## src/rtl/bamse_irq_ctrl_pkg.sv

```systemverilog
// bamse_irq_ctrl_pkg
//   Shared definitions for the bamse interrupt controller: register offsets,
//   FSM state encoding, VECTOR register layout and the fixed-priority encoder.
//   No ports; imported by the controller and its sub-modules.
package bamse_irq_ctrl_pkg;

    // Register offsets relative to BASE_ADDR.
    localparam logic [1:0] IRQ_STATUS = 2'd0;
    localparam logic [1:0] IRQ_ENABLE = 2'd1;
    localparam logic [1:0] IRQ_CLEAR  = 2'd2;
    localparam logic [1:0] IRQ_VECTOR = 2'd3;

    // VECTOR = {valid, 4'b0, id[2:0]}.
    localparam int         VEC_VALID_BIT = 7;
    localparam logic [7:0] VEC_EMPTY     = 8'h07;  // ack with nothing to serve

    typedef enum logic [1:0] {
        S_IDLE = 2'd0,
        S_REQ  = 2'd1,
        S_SVC  = 2'd2
    } irq_state_e;

    typedef struct packed {
        logic       found;
        logic [2:0] id;
    } prio_t;

    // Lowest set bit wins: index 0 is the highest priority.
    function automatic prio_t prio_lowest(input logic [7:0] req);
        prio_t r;
        r.found = 1'b0;
        r.id    = 3'd7;
        for (int i = 7; i >= 0; i--) begin
            if (req[i]) begin
                r.found = 1'b1;
                r.id    = 3'(i);
            end
        end
        return r;
    endfunction

endpackage

```

## src/rtl/bamse_irq_ctrl_if.sv

```systemverilog
// bamse_irq_ctrl_if
//   PacoBlaze3 I/O port bus plus the interrupt/interrupt_ack pair.
//   master : the pblaze side (drives port_id, strobes, out_port, interrupt_ack)
//   slave  : the interrupt controller (drives in_port, interrupt)
interface bamse_irq_ctrl_if;
    logic [7:0] port_id;
    logic       write_strobe;
    logic       read_strobe;
    logic [7:0] out_port;
    logic [7:0] in_port;
    logic       interrupt;
    logic       interrupt_ack;

    modport master (
        output port_id, write_strobe, read_strobe, out_port, interrupt_ack,
        input  in_port, interrupt
    );

    modport slave (
        input  port_id, write_strobe, read_strobe, out_port, interrupt_ack,
        output in_port, interrupt
    );
endinterface

```

## src/rtl/bamse_irq_debounce.sv

```systemverilog
// bamse_irq_debounce
//   One-source debounce filter, compiled only when IRQ_DEBOUNCE_EN is defined.
//   The output level follows din only after din has differed from it for
//   DB_CYCLES consecutive cycles; any bounce restarts the count.
//   Ports: clk, rst (sync, active-high), din (synchronized level), dout (filtered).
`ifdef IRQ_DEBOUNCE_EN
module bamse_irq_debounce #(
    parameter int DB_CYCLES = 32000
) (
    input  logic clk,
    input  logic rst,
    input  logic din,
    output logic dout
);
    localparam int             CW       = $clog2(DB_CYCLES + 1);
    localparam logic [CW-1:0]  CNT_LAST = CW'(DB_CYCLES - 1);

    logic [CW-1:0] cnt_q, cnt_d;
    logic          lvl_q, lvl_d;

    always_comb begin
        cnt_d = '0;
        lvl_d = lvl_q;
        if (din != lvl_q) begin
            // The DB_CYCLES-th consecutive differing cycle commits the new level.
            if (cnt_q == CNT_LAST) lvl_d = din;
            else                   cnt_d = cnt_q + CW'(1);
        end
    end

    always_ff @(posedge clk) begin
        if (rst) begin
            cnt_q <= '0;
            lvl_q <= 1'b0;
        end else begin
            cnt_q <= cnt_d;
            lvl_q <= lvl_d;
        end
    end

    assign dout = lvl_q;
endmodule
`endif

```

## src/rtl/bamse_irq_ctrl.sv

```systemverilog
// bamse_irq_ctrl
//   Interrupt controller for the bamse PacoBlaze3 SoC. Up to 8 asynchronous
//   sources are synchronized, edge-detected into pending bits and arbitrated
//   (fixed priority, index 0 highest) onto the pblaze interrupt/ack pair.
//   Registers at BASE_ADDR+0..3: STATUS (RO), ENABLE (RW), CLEAR (W1C),
//   VECTOR (RO, write = EOI).
//   Ports: clk, rst (sync, active-high), irq_src[N_SRC] (async sources),
//          bus (bamse_irq_ctrl_if.slave: pblaze port bus + interrupt/ack).
//   Option: define IRQ_DEBOUNCE_EN to insert a bamse_irq_debounce filter per
//           source between the synchronizer and the edge detector.
module bamse_irq_ctrl
    import bamse_irq_ctrl_pkg::*;
#(
    parameter int         N_SRC     = 3,
    parameter logic [7:0] BASE_ADDR = 8'h10,
    parameter int         DB_CYCLES = 32000
) (
    input  logic              clk,
    input  logic              rst,
    input  logic [N_SRC-1:0]  irq_src,
    bamse_irq_ctrl_if.slave   bus
);
    logic [N_SRC-1:0] sync1_q, sync1_d;
    logic [N_SRC-1:0] sync2_q, sync2_d;
    logic [N_SRC-1:0] level;
    logic [N_SRC-1:0] level_q, level_d;
    logic [N_SRC-1:0] edge_q, edge_d;
    logic [N_SRC-1:0] pending_q, pending_d;
    logic [N_SRC-1:0] enable_q, enable_d;
    logic [N_SRC-1:0] clr_wr, clr_ack;
    logic [7:0]       vector_q;
    logic             irq_q;
    irq_state_e       state_q;

    logic [7:0] offs;
    logic       hit, wr;
    logic [1:0] reg_sel;
    logic       ack_take, eoi;
    prio_t      prio;
    logic [7:0] rdata;
    logic       unused_ok;

    // Subtract-and-compare decode works for any BASE_ADDR, aligned or not.
    assign offs    = bus.port_id - BASE_ADDR;
    assign hit     = (offs < 8'd4);
    assign reg_sel = offs[1:0];
    assign wr      = bus.write_strobe & hit;

    assign ack_take = bus.interrupt_ack && (state_q == S_REQ);
    assign eoi      = wr && (reg_sel == IRQ_VECTOR) && (state_q == S_SVC);
    assign prio     = prio_lowest(8'(pending_q & enable_q));

`ifdef IRQ_DEBOUNCE_EN
    for (genvar i = 0; i < N_SRC; i++) begin : g_db
        bamse_irq_debounce #(.DB_CYCLES(DB_CYCLES)) u_db (
            .clk  (clk),
            .rst  (rst),
            .din  (sync2_q[i]),
            .dout (level[i])
        );
    end
    assign unused_ok = ^{bus.read_strobe, bus.out_port};
`else
    assign level     = sync2_q;
    assign unused_ok = ^{bus.read_strobe, bus.out_port, 32'(DB_CYCLES)};
`endif

    always_comb begin
        // NOTE: every always_comb output gets a default first so no path leaves it unassigned (no latch).
        sync1_d  = irq_src;
        sync2_d  = sync1_q;
        level_d  = level;
        edge_d   = level & ~level_q;
        enable_d = enable_q;
        clr_wr   = '0;
        clr_ack  = '0;
        if (wr && reg_sel == IRQ_ENABLE) enable_d = bus.out_port[N_SRC-1:0];
        if (wr && reg_sel == IRQ_CLEAR)  clr_wr   = bus.out_port[N_SRC-1:0];
        if (ack_take && prio.found)      clr_ack  = N_SRC'(1) << prio.id;
        // New edges are OR-ed in after clearing, so a same-cycle set wins.
        pending_d = (pending_q & ~(clr_wr | clr_ack)) | edge_q;
    end

    always_comb begin
        rdata = 8'h00;
        if (hit) begin
            case (reg_sel)
                IRQ_STATUS: rdata = 8'(pending_q);
                IRQ_ENABLE: rdata = 8'(enable_q);
                IRQ_VECTOR: rdata = vector_q;
                default:    rdata = 8'h00;
            endcase
        end
    end

    always_ff @(posedge clk) begin
        // NOTE: sequential state uses non-blocking (<=) so every flop samples pre-edge values.
        if (rst) begin
            sync1_q   <= '0;
            sync2_q   <= '0;
            level_q   <= '0;
            edge_q    <= '0;
            pending_q <= '0;
            enable_q  <= '0;
        end else begin
            sync1_q   <= sync1_d;
            sync2_q   <= sync2_d;
            level_q   <= level_d;
            edge_q    <= edge_d;
            pending_q <= pending_d;
            enable_q  <= enable_d;
        end
    end

    always_ff @(posedge clk) begin
        if (rst) begin
            state_q  <= S_IDLE;
            irq_q    <= 1'b0;
            vector_q <= 8'h00;
        end else begin
            case (state_q)
                S_IDLE: begin
                    if (|(pending_q & enable_q)) begin
                        state_q <= S_REQ;
                        irq_q   <= 1'b1;
                    end
                end
                S_REQ: begin
                    // The request is held until ack even if the masked set empties.
                    if (bus.interrupt_ack) begin
                        state_q  <= S_SVC;
                        irq_q    <= 1'b0;
                        vector_q <= prio.found ? {1'b1, 4'b0000, prio.id} : VEC_EMPTY;
                    end
                end
                S_SVC: begin
                    if (eoi) begin
                        state_q                 <= S_IDLE;
                        vector_q[VEC_VALID_BIT] <= 1'b0;
                    end
                end
                default: begin
                    state_q <= S_IDLE;
                    irq_q   <= 1'b0;
                end
            endcase
        end
    end

    assign bus.in_port   = rdata;
    assign bus.interrupt = irq_q;
endmodule

```

## src/flat_wrapper.sv

```systemverilog
// flat-port wrapper written by rule: the top's interface ports become plain ports
module bamse_irq_ctrl_flat import bamse_irq_ctrl_pkg::*;
#(
    parameter int         N_SRC     = 3,
    parameter logic [7:0] BASE_ADDR = 8'h10,
    parameter int         DB_CYCLES = 32000
)
  (clk, rst, irq_src, bus_port_id, bus_write_strobe, bus_read_strobe, bus_out_port, bus_interrupt_ack, bus_in_port, bus_interrupt);
  bamse_irq_ctrl_if bus_i ();
  input  logic clk;
  input  logic rst;
  input  logic [N_SRC-1:0] irq_src;
  input wire logic [$bits(bus_i.port_id)-1:0] bus_port_id;
  input wire logic [$bits(bus_i.write_strobe)-1:0] bus_write_strobe;
  input wire logic [$bits(bus_i.read_strobe)-1:0] bus_read_strobe;
  input wire logic [$bits(bus_i.out_port)-1:0] bus_out_port;
  input wire logic [$bits(bus_i.interrupt_ack)-1:0] bus_interrupt_ack;
  output wire logic [$bits(bus_i.in_port)-1:0] bus_in_port;
  output wire logic [$bits(bus_i.interrupt)-1:0] bus_interrupt;
  assign bus_i.port_id = bus_port_id;
  assign bus_i.write_strobe = bus_write_strobe;
  assign bus_i.read_strobe = bus_read_strobe;
  assign bus_i.out_port = bus_out_port;
  assign bus_i.interrupt_ack = bus_interrupt_ack;
  assign bus_in_port = bus_i.in_port;
  assign bus_interrupt = bus_i.interrupt;
  bamse_irq_ctrl #(.N_SRC(N_SRC), .BASE_ADDR(BASE_ADDR), .DB_CYCLES(DB_CYCLES)) u_core (.clk(clk), .rst(rst), .irq_src(irq_src), .bus(bus_i));
endmodule
```

## config.mk

```make
export PLATFORM = ihp-sg13g2
export DESIGN_NAME = bamse_irq_ctrl_flat
export DESIGN_NICKNAME = d
export VERILOG_FILES = /design/src/rtl/bamse_irq_ctrl_pkg.sv /design/src/rtl/bamse_irq_ctrl_if.sv /design/src/rtl/bamse_irq_debounce.sv /design/src/rtl/bamse_irq_ctrl.sv /design/src/flat_wrapper.sv
export SDC_FILE = /design/constraint.sdc
export NUM_CORES = 1
export LEC_CHECK = 0
export BUFFER_PORTS_ARGS = -buffer_cell sg13g2_buf_2
export CAP_MARGIN = 20
export CORE_UTILIZATION = 56
export DETAILED_ROUTE_END_ITERATION = 16
export PLACE_DENSITY = 0.95
export SYNTH_ARGS = -nofsm -noshare
export SYNTH_HDL_FRONTEND = slang
export SYNTH_HIERARCHICAL = 1
export SYNTH_SLANG_ARGS = --single-unit
```

## constraint.sdc

```tcl
create_clock -name clk -period 1.6 [get_ports clk]
set_input_delay 0.32 -clock clk [delete_from_list [all_inputs] [get_ports clk]]
set_output_delay 0.32 -clock clk [all_outputs]
set_load 0.1 [all_outputs]
```

**Word-level counts from Yosys, hierarchy flattened**

Index checks and enable logic that the tools add are counted.

- Reduce and logical (&&, ||, !) cells: 14
- Eq/ne operators: 8
- Shift operators: 1
- $lt $le $gt $ge: 1
- Bitwise operators: 10
- $add $sub $neg: 1
- Multiplexer cells: 23

Operator list:

| kind | number |
|---|---|
| 4-bit two-way mux | 8 |
| 8-bit two-way mux | 3 |
| 8-bit case mux with 3 select lines | 1 |
| 3-bit AND | 4 |
| 3-bit AND reduction | 3 |
| 8-bit by 3-bit less-than comparator with 1-bit output (second input constant) | 1 |
| 8-bit by 5-bit subtractor with 8-bit output (second input constant) | 1 |
| 2-bit equality test (second input constant) | 3 |
| 1-bit logical AND | 6 |
| 2-bit two-way mux | 3 |
| 3-bit two-way mux | 2 |
| 3-bit NOT | 2 |
| 3-bit OR | 2 |
| 2-bit case mux with 3 select lines | 1 |
| 2-bit by 1-bit equality test with 1-bit output (second input constant) | 2 |
| 2-bit zero test | 2 |
| 2-bit by 1-bit != test with 1-bit output (second input constant) | 2 |
| 1-bit two-way mux | 3 |
| 1-bit case mux with 3 select lines | 1 |
| 3-bit OR reduction | 1 |
| 1-bit by 3-bit left shift with 3-bit output (first input constant) | 1 |
| 2-bit != test (second input constant) | 1 |
| 1-bit case mux with 2 select lines | 1 |
| 2-bit AND reduction | 1 |
| other kinds (3) | 3 |

- Bits of input ports: 24
- Logic and storage cells: 68
- Register bits: 29
- Output and inout port bits: 9

**Longest topological paths before layout**

Gate-level depths: netlist (run 1).

- Depth after elaboration: 14
- Gate-level depth with buffers: 5

**Worst setup path before layout (run 1)**

No wires, ideal clock.

- Kind: input to output
- Start: input port bus_port_id[6]
- End: output port bus_in_port[0]
- Buffers on the path: 0
- Stages on the path: 3
- Slack: -0.064 ns
- Required time: 1.280 ns
- Data arrival time: 1.344 ns
- Path through: nor4_2 > nand2_1 > nor2_1

- Word-level cells in the longest chain between the ends: 3

Ends and longest elaborated chain:

| element | line | source |
|---|---|---|
| start: declaration | flat_wrapper.sv:13 | `input wire logic [$bits(bus_i.port_id)-1:0] bus_port_id;` |
| 8-bit by 5-bit subtractor with 8-bit output | bamse_irq_ctrl.sv:44 | `assign offs = bus.port_id - BASE_ADDR;` |
| 8-bit by 3-bit less-than comparator with 1-bit output | bamse_irq_ctrl.sv:45 | `assign hit = (offs < 8'd4);` |
| 8-bit two-way mux | bamse_irq_ctrl.sv:86 | `if (hit) begin` |
| end: declaration | flat_wrapper.sv:18 | `output wire logic [$bits(bus_i.in_port)-1:0] bus_in_port;` |

No other way between the ends.

**Worst setup path after layout (run 1)**

- Start: input port bus_port_id[5]
- End: output port bus_in_port[1]

The elaborated chain is that of the path after synthesis.

==> impl_metrics.tcl, run 1 <==
set metrics [dict create \
    clock_latency_ns 0.22 \
    cts.repair.resized 0 \
    cp_slowest_cell "nor4_2" \
    post_synth_num_cell_types 21 \
    n_antenna_cell 0 \
    clock_path_buffers 2 \
    min_period_over_period 0.891 \
    irDropWorstVdd_mv 3.57 \
    grt_pass1_wl_um 6410 \
    crit_chain "buf_2 > nor4_2 > nand2_1 > nor2_1 > buf_2" \
    cap_violations 0 \
    cp_max_fo 5 \
    core_area_mm2 0.00372 \
    vias_per_cell 5.56 \
    fin_nets 201 \
    cts_root_buf "buf_2" \
    critPathTopFamily "simple AND/OR/NAND/NOR gates" \
    die_h_um 97.1 \
    port-buffer-count 22 \
    grt_use_total 0.0671 \
    critPathBufInv 2 \
    max_stage_delay_ns 0.24 \
    fmax_mhz 702 \
    finClkSkew_ns 0.00950 \
    cts_buffers 5 \
    synthSimpleGateAreaFrac 0.247 \
    critical_path_required_ns 1.28 \
    hold_viol_final 0 \
    yosysSeqAreaShare 0.568 \
    dpl.hpwl_um 3200 \
    start_util 0.581 \
    utilization 0.696 \
    synthMuxAreaShare 0.0421 \
    hold_path.class "flop to flop" \
    grt-ovfl-total 0 \
    drc 0 \
    synthXorXnorAreaFrac 0 \
    yosysTopAreaCellShare 0.568 \
    rsz0062_at_grt "no" \
    firstDrtPassIters 4 \
    postCtsSetupRepairBufs 0 \
    status "complete, no violations" \
    nWellTaps 0 \
    yosysWarnings 4 \
    grt_max_degree 9 \
    cp.arrival_ns 1.11 \
    fin_crit_ns 1.43 \
    synth_area_mm2 0.00216 \
    cts_tree "built" \
    hold_ws_ns 0.233 \
    antenna_found_initial 0 \
    p_per_area_mw_per_mm2 435 \
    dieArea_mm2 0.00942 \
    ys_seq_elements 25 \
    postRouteAntennaNets 0 \
    slew_violations 0 \
    worstSetupStartpointType "input pin" \
    wl_per_cell_um 22.4 \
    htreeDepth 2 \
    dr_total_vias 989 \
    routed_wl_um 3990 \
    ys.flop_type "dfrbpq_1" \
    cellLeakagePower_nw 79.6 \
    nFillCells 190 \
    path_common_cell "buf_2" \
    clk_pin_slew_ns 0.08 \
    synth_top_area_cell "dfrbpq_1" \
    numClockSinks 25 \
    synth_comb_area_leader "simple AND/OR/NAND/NOR gates" \
    grt_pass1_vias 980 \
    area_growth_pct 19.8 \
    worst_pin_slew_ns 0.334 \
    die_w_um 97.1 \
    drv_fanout 0 \
    relSlewSlack 0.867 \
    syn_inst 125 \
    drt_iter0_drc 99 \
    synth-compound-area-share 0.0941 \
    cts_hold_buf 0 \
    criticalPathCategory "input pin to output port" \
    place_congestion 0.492 \
    setup_viol 0 \
    synth_top_cells_by_count "dfrbpq_1, nor2b_1, a21oi_1" \
    drive_gt1_frac 0.157 \
    avgSynthCellArea_um2 17.3 \
    worstSetupEndpointType "output port" \
    synth.area.top_cells "dfrbpq_1, nor2b_1, a21oi_1, mux2_1, nand2_1" \
    yosys.cell_count.top_type "dfrbpq_1" \
    core.rowCount 16 \
    io_pins 33 \
]
==> area by class of cell <==
type                       instances  area (um^2)  area share
sequential                        25         1220       0.474
clock inverter                     3         16.3     0.00632
timing repair buffer              26          229      0.0884
clock buffer                       5         45.4      0.0175
inverter                           6         32.7      0.0126
tie                               29          210      0.0814
multi-input combinational         84          827       0.320
==> path summary, 6_finish.rpt <==
path                      from                 end  slack, ns  cells after the start
min          u_core/level_q[1]    u_core/edge_q[1]       0.23                      1
max             bus_port_id[5]      bus_in_port[1]       0.17                      5
max reg2reg  u_core/state_q[0]  u_core/vector_q[0]       0.52                      4
min reg2reg  u_core/level_q[1]    u_core/edge_q[1]       0.23                      1
==> sequential cells by signal (all words and copies together), names as in the netlist <==
signal,count
u_core/enable_q,3
u_core/pending_q,3
u_core/vector_q,4
u_core/sync1_q,3
u_core/edge_q,3
u_core/bus.interrupt,1
u_core/state_q,2
u_core/level_q,3
u_core/level,3
==> routing by layer <==
layer | global-route usage | routed length [um] | share of wire
Metal4 | 0.00425 | 345 | 0.086
Metal2 | 0.204 | 2240 | 0.56
Metal3 | 0.0785 | 1400 | 0.35
Metal5 | 0 | 0 | 0
==> metrics by stage <==
stage / cell area [um^2] / power, W / std cells / setup TNS [ns] / setup slack (ns)
2_1_floorplan: 2350 / 0.000917 / 152 / -0.191 / -0.0638
3_3_place_gp: 2520 / 0.000936 / 170 / 0 / 0.217
6_report: 2590 / 0.00113 / 178 / 0 / 0.175
4_1_cts: 2590 / 0.00113 / 178 / 0 / 0.178
3_5_place_dp: 2520 / 0.000940 / 170 / 0 / 0.179
5_1_grt: 2590 / 0.00117 / 178 / 0 / 0.0758
==> layout by cell type, fill, tap and decap left out, drive strengths merged <==
cell type | Yosys | layout
inv | 6 | 9
nand2b | 2 | 2
mux2 | 5 | 5
tiehi | 1 | 25
nand4 | 5 | 5
dfrbpq | 25 | 25
a22oi | 4 | 4
and2 | 6 | 6
a221oi | 1 | 1
and4 | 1 | 1
a21oi | 10 | 10
nand3 | 5 | 5
nor2 | 5 | 5
nor4 | 2 | 2
tielo | 1 | 4
nor2b | 22 | 22
buf | 8 | 31
o21ai | 6 | 6
nand3b | 1 | 1
nand2 | 9 | 9
==> cell families (layout without fill, tap and decap cells) <==
family,after synthesis,in the layout
AO/OA/AOI/OAI,21,21
flip-flops,25,25
other,2,29
buffers and inverters,14,40
multiplexers,5,5
AND/OR/NAND/NOR,58,58
==> power by group <==
group	internal, W	switching, W
sequential	0.000851	0.00000324
clock	0.0000685	0.000133
combinational	0.0000230	0.0000466
Power figures use the tool's default switching activity.
==> run 2: changes to the inputs <==
--- a/config.mk
+++ b/config.mk
@@ -5,11 +5,13 @@
 export SDC_FILE = /design/constraint.sdc
 export NUM_CORES = 1
 export LEC_CHECK = 0
+export ABC_AREA = 1
 export BUFFER_PORTS_ARGS = -buffer_cell sg13g2_buf_2
 export CAP_MARGIN = 20
-export CORE_UTILIZATION = 56
+export CORE_AREA = 18 18 81 84
 export DETAILED_ROUTE_END_ITERATION = 16
-export PLACE_DENSITY = 0.95
+export DIE_AREA = 0 0 99 102
+export PLACE_DENSITY = 0.93
 export SYNTH_ARGS = -nofsm -noshare
 export SYNTH_HDL_FRONTEND = slang
 export SYNTH_HIERARCHICAL = 1
==> impl_metrics.tcl, run 2 <==
set metrics [dict create \
    clock_power_share 0.179 \
    synth_top_cells_by_count "dfrbpq_1, inv_1, a21oi_1" \
    ys.flop_type "dfrbpq_1" \
    grt-ovfl-total 0 \
    clock_path_buffers 2 \
    nWellTaps 0 \
    p_sw_frac 0.163 \
    regMostFlops "u_core/vector_q" \
    hold_ws_ns 0.239 \
    finalPower_w 0.00112 \
    core_area_mm2 0.00401 \
    postRouteAntennaNets 0 \
    n_antenna_cell 0 \
    drt_iter0_drc 41 \
    dr_total_vias 974 \
    cts.repair.resized 0 \
    largest_reg_flops 4 \
    drv_fanout 0 \
    worstSetupStartpointType "input pin" \
    critical_path_required_ns 1.28 \
    synth.area.top_cells "dfrbpq_1, a21oi_1, inv_1, nor2_1, nand3_1" \
    mostFrequentLayoutCells "buf_2, dfrbpq_1, tiehi" \
    dpl.hpwl_um 2850 \
    cts_hold_buf 0 \
    grt_pass1_vias 967 \
    firstDrtPassIters 4 \
    tns_ns 0 \
    start_util 0.532 \
    cts_root_buf "buf_2" \
    r2r_setup_slack_ns 0.64 \
    post_synth_num_cell_types 21 \
    fin_nets 212 \
    core.rowCount 17 \
    antenna_found_initial 0 \
    synth_area_mm2 0.00213 \
    synth_top_area_cell "dfrbpq_1" \
    criticalPathCategory "input pin to output port" \
    routed_wl_um 3570 \
    place_congestion 0.471 \
    worstSetupEndpointType "output port" \
    yosysTopAreaCellShare 0.574 \
    cp-startpoint "bus_port_id[0]" \
    ys_seq_elements 25 \
    vias_per_cell 5.15 \
    numClockSinks 25 \
    drive_gt1_frac 0.201 \
    clock_latency_ns 0.21 \
    die_h_um 102 \
    cellLeakagePower_nw 96.6 \
    postCtsSetupRepairBufs 0 \
    comb_power_share 0.060 \
    relSlewSlack 0.902 \
    htreeDepth 2 \
    p_int_w 0.000940 \
    worst_pin_slew_ns 0.245 \
    fin_crit_ns 1.40 \
    seq_power_share 0.760 \
    yosys.cell_count.top_type "dfrbpq_1" \
    drc 0 \
    dieArea_mm2 0.0101 \
    r2r_start "u_core/state_q[0]" \
    fmax_mhz 712 \
    grt_pass1_wl_um 5950 \
    mostFrequentLayoutCell "buf_2" \
    grt_max_degree 9 \
    cts_buffers 5 \
    setup_viol 0 \
    hold_path.class "flop to flop" \
    yosysSeqAreaShare 0.574 \
    status "complete, no violations" \
    p_per_area_mw_per_mm2 436 \
    reg2reg_depth 7 \
    rsz0062_at_grt "no" \
    clk_pin_slew_ns 0.08 \
    switchingPower_w 0.000183 \
    hold_viol_final 0 \
    irDropWorstVdd_mv 3.88 \
    io_pins 33 \
    area_growth_pct 20.7 \
    yosysWarnings 4 \
    grt_use_total 0.0548 \
    cp.arrival_ns 1.08 \
    slew_violations 0 \
    syn_inst 135 \
    finClkSkew_ns 0.0110 \
    wl_per_cell_um 18.9 \
    cap_violations 0 \
    endpoint "bus_in_port[0]" \
    regToRegEndpoint "u_core/pending_q[1]" \
    die_w_um 99 \
    min_period_over_period 0.878 \
    cts_tree "built" \
    port-buffer-count 22 \
    cp_max_fo 4 \
    avgSynthCellArea_um2 15.8 \
]
-- run 2: cell count changes in the layout (fill, tap and decap cells not counted), moves of 3 or more --
| cell | change |
|---|---|
| a21oi_1 | +6 |
| and2_1 | -6 |
| inv_1 | +12 |
| mux2_1 | -5 |
| nand2_2 | +3 |
| nand3_1 | +5 |
| nand4_1 | -5 |
| nor2_1 | +8 |
| nor2b_1 | -12 |
| nor3_1 | +3 |
-- run 2: cell type report --
class	count	area, um^2
flip-flops and latches	25	1220
inverters	20	116
fillers	220	1430
repair buffers	25	221
multi-input cells	82	742
clock inverters	3	16.3
tie cells	29	210
clock buffers	5	45.4
-- run 2: worst min path at each step --
stage	from	end	slack, ns	depth (start not counted)
finish	u_core/level_q[2]	u_core/edge_q[2]	0.24	1
floorplan	u_core/level_q[0]	u_core/edge_q[0]	0.22	1
global route	rst	u_core/edge_q[2]	0.22	2
CTS	rst	u_core/edge_q[2]	0.25	2
detailed placement	u_core/level_q[2]	u_core/edge_q[2]	0.23	1
global placement	u_core/level_q[0]	u_core/edge_q[0]	0.22	1
-- run 2: critical path, stage by stage --
cell,delay (ns)
buf_2,0.07
inv_1,0.06
nor2_1,0.17
a22oi_1,0.12
a21oi_1,0.11
buf_2,0.24
-- run 2: routing by layer --
layer / track usage / wire, um
Metal2: 0.150 / 2170
Metal3: 0.0754 / 1300
Metal4: 0.00188 / 97
Metal5: 0 / 0
-- run 2: cells by family after synthesis --
family,count (synthesis),synth area share
compound gates,27,0.119
buf+inv,26,0.0748
flops,25,0.574
other cells,2,0.00680
simple gates,55,0.225
-- run 2: power by group through the flow --
stage	Sequential, W	Combinational (W)	Clock (W)
finish	0.000854	0.0000679	0.000201
global route	0.000850	0.0000746	0.000240
CTS	0.000853	0.0000664	0.000210
detailed placement	0.000871	0.0000662	0
global placement	0.000871	0.0000638	0
floorplan	0.000870	0.0000468	0
-- run 2: per-stage QoR --
stage / cells / utilization / area [um^2] / setup WS, ns
floorplan: 162 / - / 2340 / 0.0568
global placement: 181 / 0.627 / 2510 / 0.253
detailed placement: 181 / 0.627 / 2510 / 0.206
CTS: 189 / 0.643 / 2580 / 0.200
global route: 189 / 0.643 / 2580 / 0.140
finish: 189 / 0.643 / 2580 / 0.196
